`config.mk`:
```
export PLATFORM = asap7
export DESIGN_NAME = rv32i_regfile_mp_flat
export DESIGN_NICKNAME = d
export VERILOG_FILES = /design/src/rtl/rv32i_regfile_mp_if.sv /design/src/rtl/rv32i_regfile_mp.sv /design/src/flat_wrapper.sv
export SDC_FILE = /design/constraint.sdc
export NUM_CORES = 1
export LEC_CHECK = 0
export BUFFER_PORTS_ARGS = -buffer_cell BUFx2_ASAP7_75t_R
export CAP_MARGIN = 20
export CORE_ASPECT_RATIO = 1.4
export CORE_UTILIZATION = 68
export CORNER = BC
export DETAILED_ROUTE_END_ITERATION = 8
export PLACE_DENSITY = 0.88
export SLEW_MARGIN = 15
export SYNTH_ARGS = -nofsm -noshare
export SYNTH_HDL_FRONTEND = slang
export SYNTH_SLANG_ARGS = --single-unit
```
`constraint.sdc`:
```
# times in ps, capacitances in fF
create_clock -name clk_i -period 420 [get_ports clk_i]
set_input_delay 42 -clock clk_i [delete_from_list [all_inputs] [get_ports clk_i]]
set_output_delay 42 -clock clk_i [all_outputs]
set_load 1 [all_outputs]
```
`src/rtl/rv32i_regfile_mp_if.sv`:
```
// Register-file bus: write port, parameterised read ports, PC control and ready status.
// The slave modport is the register file; the master modport is the core side.
interface rv32i_regfile_mp_if #(
    parameter int unsigned XLEN       = 32,
    parameter int unsigned REG_BITS   = 5,
    parameter int unsigned READ_PORTS = 2
);
    logic                             write_i;
    logic [REG_BITS-1:0]              rd_addr_i;
    logic [XLEN-1:0]                  data_i;
    logic [READ_PORTS*REG_BITS-1:0]   rs_addr_i;
    logic [READ_PORTS*XLEN-1:0]       rs_o;
    logic                             write_pc_i;
    logic                             increment_pc_i;
    logic [XLEN-1:0]                  data_pc_i;
    logic [XLEN-1:0]                  pc_o;
    logic                             ready_o;

    modport slave (
        input  write_i, rd_addr_i, data_i, rs_addr_i,
        input  write_pc_i, increment_pc_i, data_pc_i,
        output rs_o, pc_o, ready_o
    );

    modport master (
        output write_i, rd_addr_i, data_i, rs_addr_i,
        output write_pc_i, increment_pc_i, data_pc_i,
        input  rs_o, pc_o, ready_o
    );
endinterface

```
`src/rtl/rv32i_regfile_mp.sv`:
```
// Multi-read-port RV32I register file with PC, write-first bypass, hard-wired x0
// and a post-reset sequencer that zeroes every entry before raising ready_o.
module rv32i_regfile_mp #(
    parameter int unsigned    XLEN       = 32,
    parameter int unsigned    REG_BITS   = 5,
    parameter int unsigned    READ_PORTS = 2,
    parameter int unsigned    PC_STEP    = 1,
    parameter logic [XLEN-1:0] RESET_PC  = '0
) (
    input  logic               clk_i,
    input  logic               rst_i,
    rv32i_regfile_mp_if.slave  bus
);
    localparam int unsigned DEPTH = 1 << REG_BITS;

    typedef enum logic {CLEAR, RUN} state_e;

    state_e                  state_q;
    logic [REG_BITS-1:0]     clr_cnt_q;
    logic [XLEN-1:0]         pc_q;
    logic                    ready_q;
    logic [READ_PORTS-1:0]   zero_q;
    logic [READ_PORTS-1:0]   byp_q;
    logic [XLEN-1:0]         byp_data_q;
    logic [XLEN-1:0]         rdata_q [READ_PORTS];
    logic [XLEN-1:0]         mem     [READ_PORTS][DEPTH];

    logic                    we;
    logic [REG_BITS-1:0]     waddr;
    logic [XLEN-1:0]         wdata;

    // The clear sequencer owns the write port until the file is ready.
    always_comb begin
        we    = 1'b0;
        waddr = clr_cnt_q;
        wdata = '0;
        if (state_q == CLEAR) begin
            we = 1'b1;
        end else begin
            we    = bus.write_i && (bus.rd_addr_i != '0);
            waddr = bus.rd_addr_i;
            wdata = bus.data_i;
        end
    end

    // One copy per read port, no reset, so each maps to a simple dual-port RAM.
    always_ff @(posedge clk_i) begin
        for (int unsigned k = 0; k < READ_PORTS; k++) begin
            if (we) begin
                mem[k][waddr] <= wdata;
            end
            rdata_q[k] <= mem[k][bus.rs_addr_i[k*REG_BITS +: REG_BITS]];
        end
    end

    always_ff @(posedge clk_i or posedge rst_i) begin
        if (rst_i) begin
            state_q    <= CLEAR;
            clr_cnt_q  <= '0;
            pc_q       <= RESET_PC;
            ready_q    <= 1'b0;
            zero_q     <= '1;
            byp_q      <= '0;
            byp_data_q <= '0;
        end else begin
            byp_data_q <= bus.data_i;
            case (state_q)
                CLEAR: begin
                    clr_cnt_q <= clr_cnt_q + REG_BITS'(1);
                    zero_q    <= '1;
                    byp_q     <= '0;
                    if (clr_cnt_q == '1) begin
                        state_q <= RUN;
                        ready_q <= 1'b1;
                    end
                end
                RUN: begin
                    if (bus.write_pc_i) begin
                        pc_q <= bus.data_pc_i;
                    end else if (bus.increment_pc_i) begin
                        pc_q <= pc_q + XLEN'(PC_STEP);
                    end
                    // Flags are resolved at the edge so the output mux never sees the array combinationally.
                    for (int unsigned k = 0; k < READ_PORTS; k++) begin
                        zero_q[k] <= (bus.rs_addr_i[k*REG_BITS +: REG_BITS] == '0);
                        byp_q[k]  <= we && (waddr == bus.rs_addr_i[k*REG_BITS +: REG_BITS]);
                    end
                end
                default: state_q <= CLEAR;
            endcase
        end
    end

    always_comb begin
        bus.rs_o = '0;
        for (int unsigned k = 0; k < READ_PORTS; k++) begin
            if (zero_q[k]) begin
                bus.rs_o[k*XLEN +: XLEN] = '0;
            end else if (byp_q[k]) begin
                bus.rs_o[k*XLEN +: XLEN] = byp_data_q;
            end else begin
                bus.rs_o[k*XLEN +: XLEN] = rdata_q[k];
            end
        end
    end

    assign bus.pc_o    = pc_q;
    assign bus.ready_o = ready_q;

endmodule

```
`src/flat_wrapper.sv`:
```
// flat-port wrapper written by rule: the top's interface ports become plain ports
module rv32i_regfile_mp_flat 
#(
    parameter int unsigned    XLEN       = 32,
    parameter int unsigned    REG_BITS   = 5,
    parameter int unsigned    READ_PORTS = 2,
    parameter int unsigned    PC_STEP    = 1,
    parameter logic [XLEN-1:0] RESET_PC  = '0
)
  (clk_i, rst_i, bus_write_i, bus_rd_addr_i, bus_data_i, bus_rs_addr_i, bus_write_pc_i, bus_increment_pc_i, bus_data_pc_i, bus_rs_o, bus_pc_o, bus_ready_o);
  rv32i_regfile_mp_if #(.XLEN(XLEN), .REG_BITS(REG_BITS), .READ_PORTS(READ_PORTS)) bus_i ();
  input  logic clk_i;
  input  logic rst_i;
  input wire logic [$bits(bus_i.write_i)-1:0] bus_write_i;
  input wire logic [$bits(bus_i.rd_addr_i)-1:0] bus_rd_addr_i;
  input wire logic [$bits(bus_i.data_i)-1:0] bus_data_i;
  input wire logic [$bits(bus_i.rs_addr_i)-1:0] bus_rs_addr_i;
  input wire logic [$bits(bus_i.write_pc_i)-1:0] bus_write_pc_i;
  input wire logic [$bits(bus_i.increment_pc_i)-1:0] bus_increment_pc_i;
  input wire logic [$bits(bus_i.data_pc_i)-1:0] bus_data_pc_i;
  output wire logic [$bits(bus_i.rs_o)-1:0] bus_rs_o;
  output wire logic [$bits(bus_i.pc_o)-1:0] bus_pc_o;
  output wire logic [$bits(bus_i.ready_o)-1:0] bus_ready_o;
  assign bus_i.write_i = bus_write_i;
  assign bus_i.rd_addr_i = bus_rd_addr_i;
  assign bus_i.data_i = bus_data_i;
  assign bus_i.rs_addr_i = bus_rs_addr_i;
  assign bus_i.write_pc_i = bus_write_pc_i;
  assign bus_i.increment_pc_i = bus_increment_pc_i;
  assign bus_i.data_pc_i = bus_data_pc_i;
  assign bus_rs_o = bus_i.rs_o;
  assign bus_pc_o = bus_i.pc_o;
  assign bus_ready_o = bus_i.ready_o;
  rv32i_regfile_mp #(.XLEN(XLEN), .REG_BITS(REG_BITS), .READ_PORTS(READ_PORTS), .PC_STEP(PC_STEP), .RESET_PC(RESET_PC)) u_core (.clk_i(clk_i), .rst_i(rst_i), .bus(bus_i));
endmodule
```
---- Word level (Yosys, flattened, before mapping) ----
Memory sizes are Yosys's and may differ from the RTL's.
Index checks and enable logic that the tools add are counted.
storage, ports and cells
  output and inout port bits .............. 97
  flip-flop bits (word level) ............. 75
  bits in writable memories ............... 2112
  memories ................................ 2
  input bits .............................. 84
operators by class
  equal/unequal tests ..................... 3
  bitwise logic cells ..................... 4
  reductions and logical operators ........ 10
  add/sub/neg operators ................... 2
  mux-type cells .......................... 23
  order comparisons ....................... 4
memory list
  name            words  bits a word  rd ports  clocked after Yosys merged registers in  wr ports  RTL line                source
  u_core.mem      2      1024         2         0                                        2         rv32i_regfile_mp.sv:26  logic [XLEN-1:0] mem [READ_PORTS][DEPTH];
  u_core.rdata_q  2      32           2         0                                        2         rv32i_regfile_mp.sv:25  logic [XLEN-1:0] rdata_q [READ_PORTS];
operators with widths
  operator                                                   count
  2-to-1 mux 1024 bit                                        1
  2-to-1 mux 32 bit                                          12
  binary-select mux 32 bit (select 5 bit)                    2
  demux 32 bit (select 5 bit)                                1
  adder 32 x 1 -> 32 bit (second input constant)             1
  greater-or-equal comparator 6 bit (second input constant)  3
  inverter 5 -> 6 bit                                        3
  equality test 5 bit                                        2
  logical NOT 5 bit                                          2
  one-hot mux 2 bit (2 select lines)                         2
  < comparator 6 x 1 -> 1 bit (second input constant)        1
  adder 5 x 1 -> 5 bit (second input constant)               1
  equality test 5 bit (second input constant)                1
  2-to-1 mux 5 bit                                           1
  nonzero test 5 bit                                         1
  logical AND 1 bit                                          4
  2-to-1 mux 1 bit                                           4
  AND reduction 2 bit                                        2
  nonzero test 2 bit                                         1
  inverter 1 bit                                             1

---- Longest topological paths before layout ----
  depth in word-level cells ............... 7
  mapped depth ............................ 10
  gate-level depth less buffers ........... 6

---- Least setup slack after synthesis ----
No wires, ideal clock.
  path kind ............................... register to register
  from .................................... reg u_core.state_q
  to ...................................... mem u_core.mem[0][1091] (netlist bit)
  buffers on the path ..................... 4
  clock period less this slack ............ 232.6 ps
  slack ................................... 187.4 ps
  stages on the path, launching flop included .. 11
  data arrival time ....................... 217.5 ps
  data required time ...................... 404.9 ps
  cells stage by stage .................... DFFASRHQNx1 -> BUFx6f -> INVx5 -> OR2x2 -> NAND2x1 -> BUFx3 -> OR5x1 -> BUFx3 -> BUFx4f -> NAND2x1 -> OA21x2
RTL lines
  what                    RTL line                source
  from (decl)             rv32i_regfile_mp.sv:18  state_e state_q;
  from (signal assigned)  rv32i_regfile_mp.sv:58  state_q <= CLEAR;
  from (signal assigned)  rv32i_regfile_mp.sv:73  state_q <= RUN;
  from (signal assigned)  rv32i_regfile_mp.sv:89  default: state_q <= CLEAR;
  to (decl)               rv32i_regfile_mp.sv:26

==> key figures <==
Flow run
  • Max cap viols: 0

Timing
  • Fmax: 2924 MHz
  • Hold Fails Final Rpt: 0
  • Worst slew pin tran: 335.1 ps
  • Fin Setup TNS: 0 ps
  • Final Skew: 9.822 ps
  • Hold WS: 11.08 ps
  • Final setup violation count: 0
  • Min Tclk post-route: 342.0 ps
  • RSZ-0062 raised after global routing: false
  • Max-slew headroom at the worst pin: -4.713%
  • Final Cycle Share: 81.44%
  • Pins over their slew limit: 30

Finish
  • FILL cells: 6828
  • Final Util: 70.61%
  • P&R area growth vs syn: 3.412%
  • # nets final: 7964
  • Multi-input logic area: 515.6 um^2
  • Fraction of layout cells with a size suffix above 1: 37.71%
  • Register area: 345.7 um^2
  • Antenna Cells: 0

Synth
  • Synthesized flop and latch total: 1163
  • Avg Cell Area, Syn: 0.1215 um^2
  • Synthesized cell area: 958.4 um^2
  • Sequential area share after synthesis: 36.07%
  • Synth unique cells: 38
  • Warnings from Yosys: 1
  • Syn Inst Count: 7888

Floorplanning
  • Die width: 33.73 um
  • Full die area: 0.001566 mm^2
  • Top Ports: 181
  • Initial core utilization: 68.28%
  • Std-Cell Rows: 164
  • Core Region: 0.001404 mm^2
  • Die height: 46.42 um

Pwr
  • Pwr Density: 11690 mW/mm^2
  • Max VDD drop: 0.009040 V
  • LEAKAGE: 648.7 nW

Detailed routing
  • Drt total wl: 25.78 mm
  • Vias: 74097
  • Top Layer Used: M7
  • Vias/cell: 8.888
  • Iter 0 DRT Violations: 2204
  • DRC: 0
  • Wl on M2: 6.983 mm
  • M4 wire len: 4.453 mm
  • ANT nets after route: 0
  • M3 wire length: 13.27 mm
  • WL/cell: 3.093 um
  • First drt pass iteration count: 5

Clock network
  • Reg clk slew, reported paths: 16 ps
  • CTS Buffer Depth: 3
  • H-tree depth: 2
  • CTS tree: built
  • CTS root buf: BUFx16f
  • Setup Fix Bufs, Post-CTS: 0
  • Skew-Pair Late Insertion Delay: 81 ps
  • Clock Sinks: 1163
  • Total CTS buffers: 54

Setup path
  • CP Max Fanout: 26
  • Critical path class: register to register
  • CP Cell Sequence: BUFx3, OR2x2, OAI21x1, AO221x1, OR4x2, BUFx6f, NAND2x1, OA21x2
  • Worst endpoint required time: 484 ps
  • Slowest stage delay, CP: 71 ps
  • WP data arrival: 406 ps
  • WP buf/inv: 2
  • Slowest cell on the critical path: OR4x2
  • CP endpoint kind: register
  • CP top delay family: simple AND/OR/NAND/NOR gates
  • Crit start category: register

Global route
  • First-pass GRT wire length: 37.26 mm
  • GRT Total Usage: 18.95%
  • GRT overflow: 0
  • Vias in the first global route: 64657
  • Largest net degree at the start of global routing: 104

Outcome
  • Failing checks: max-slew violations
  • Status: finished, violations left

Placed design
  • Detailed Place HPWL: 16.05 mm
  • Global placement routability congestion: 0.6209
  • IO buf count: 180

Worst hold path
  • Worst min path class: input pin to register
final timing paths:
kind                                      from                    to  slack (ps)  cells past startpoint
setup / recovery                u_core.state_q   u_core.mem[0][1429]          78                      8
hold / removal              bus_increment_pc_i   u_core.bus.pc_o[23]          11                      4
setup reg to reg                u_core.state_q   u_core.mem[0][1429]          78                      8
hold reg to reg            u_core.mem[0][2022]   u_core.mem[0][2022]          37                      1
max in group asynchronous                rst_i        u_core.state_q         305                      6
min in group asynchronous                rst_i  u_core.byp_data_q[0]          21                      5
power breakdown:
group	internal [mW]	leakage, nW	switching, mW
clock network	2.05	30.1	1.50
registers	4.84	184	0.527
logic	1.50	435	1.16
metrics by stage:
stage | instances | total power [mW] | setup WS, ps | cell area (um^2)
floorplan | 7962 | 7.687 | 179.6 | 961.6
global placement | 7995 | 7.990 | 94.13 | 943.5
detailed placement | 7995 | 8.028 | 91.74 | 943.5
CTS | 8337 | 11.50 | 80.31 | 991.1
global route | 8337 | 11.76 | 77.94 | 991.1
finish | 8337 | 11.58 | 77.96 | 991.1
worst reg2reg max path, stage delays in order, from the launching register on:
cell	delay (ps)
DFFASRHQNx1	53
BUFx3	34
OR2x2	35
OAI21x1	10
AO221x1	37
OR4x2	71
BUFx6f	56
NAND2x1	17
OA21x2	17
routing by layer:
metal	vias up	GRT usage (%)
M7	-	0.1056
M6	4	0.003947
M5	12	4.846
M4	814	5.575
M3	7222	41.90
M2	39534	39.36
M1	26511	-
cell usage after synthesis (all sizes together):
cell | number | area share (%)
AO32 | 38 | 0.46
NOR2 | 346 | 3.2
OAI21 | 13 | 0.16
AOI21 | 5 | 0.061
AND2 | 72 | 0.66
OR2 | 14 | 0.15
OR3 | 187 | 1.7
NAND2 | 1799 | 16
OA21 | 1125 | 12
OR5 | 20 | 0.24
AO33 | 4 | 0.061
OAI22 | 1 | 0.015
AND3 | 29 | 0.28
AND4 | 12 | 0.13
DFFASRHQN | 75 | 3.0
AND5 | 4 | 0.049
AOI211 | 1 | 0.018
AO22 | 21 | 0.29
NOR3 | 3 | 0.050
BUF | 772 | 7.1
AO221 | 17 | 0.26
OA222 | 1 | 0.018
AO21 | 421 | 3.8
XNOR2 | 11 | 0.18
AOI22 | 2 | 0.030
OR4 | 138 | 1.5
TIEHI | 1 | 0.0046
OA211 | 981 | 12
DFFHQN | 1088 | 33
INV | 685 | 3.1
XOR2 | 2 | 0.033
cell type report:
type,count,area share (%)
sequential,1163,34.88
clock buffer,89,2.925
inverter,685,3.041
timing repair buffer,634,5.487
clock inverter,13,0.1089
multi-input combinational,5267,52.02
tap,411,1.209
tie,75,0.3310
sequential cells by signal, indices dropped and copies added (netlist names):
register,count
u_core.bus.ready_o,1
u_core.bus.pc_o,32
u_core.zero_q,2
u_core.byp_data_q,32
u_core.state_q,1
u_core.clr_cnt_q,5
u_core.rdata_q,64
u_core.byp_q,2
u_core.mem,1024
cells by family after synthesis:
| logic type | synth area share [%] |
|---|---|
| buf+inv | 10.27 |
| simple gates | 24.31 |
| xor+xnor | 0.2175 |
| other cells | 0.004564 |
| flops | 36.07 |
| compound gates | 29.13 |
cells in the final DEF (no fill, tap or decap), types with 17 or more instances in the layout:
cell type / count
AND2x2: 72
AO221x1: 17
AO22x1: 21
BUFx3: 134
OR3x1: 187
AO21x1: 421
OR4x1: 130
AO32x1: 38
BUFx24: 53
TIEHIx1: 75
BUFx6f: 81
NOR2x1: 344
INVx1: 678
OA21x2: 1125
DFFASRHQNx1: 75
AND3x1: 28
DFFHQNx1: 1088
OA211x2: 981
NAND2x1: 1797
BUFx2: 423
what timing repair did:
action	in CTS	in global routing
gates resized for setup	0	0
hold endpoints to repair	88	0
hold buffers	240	0
(Power assumes the default switching activity.)
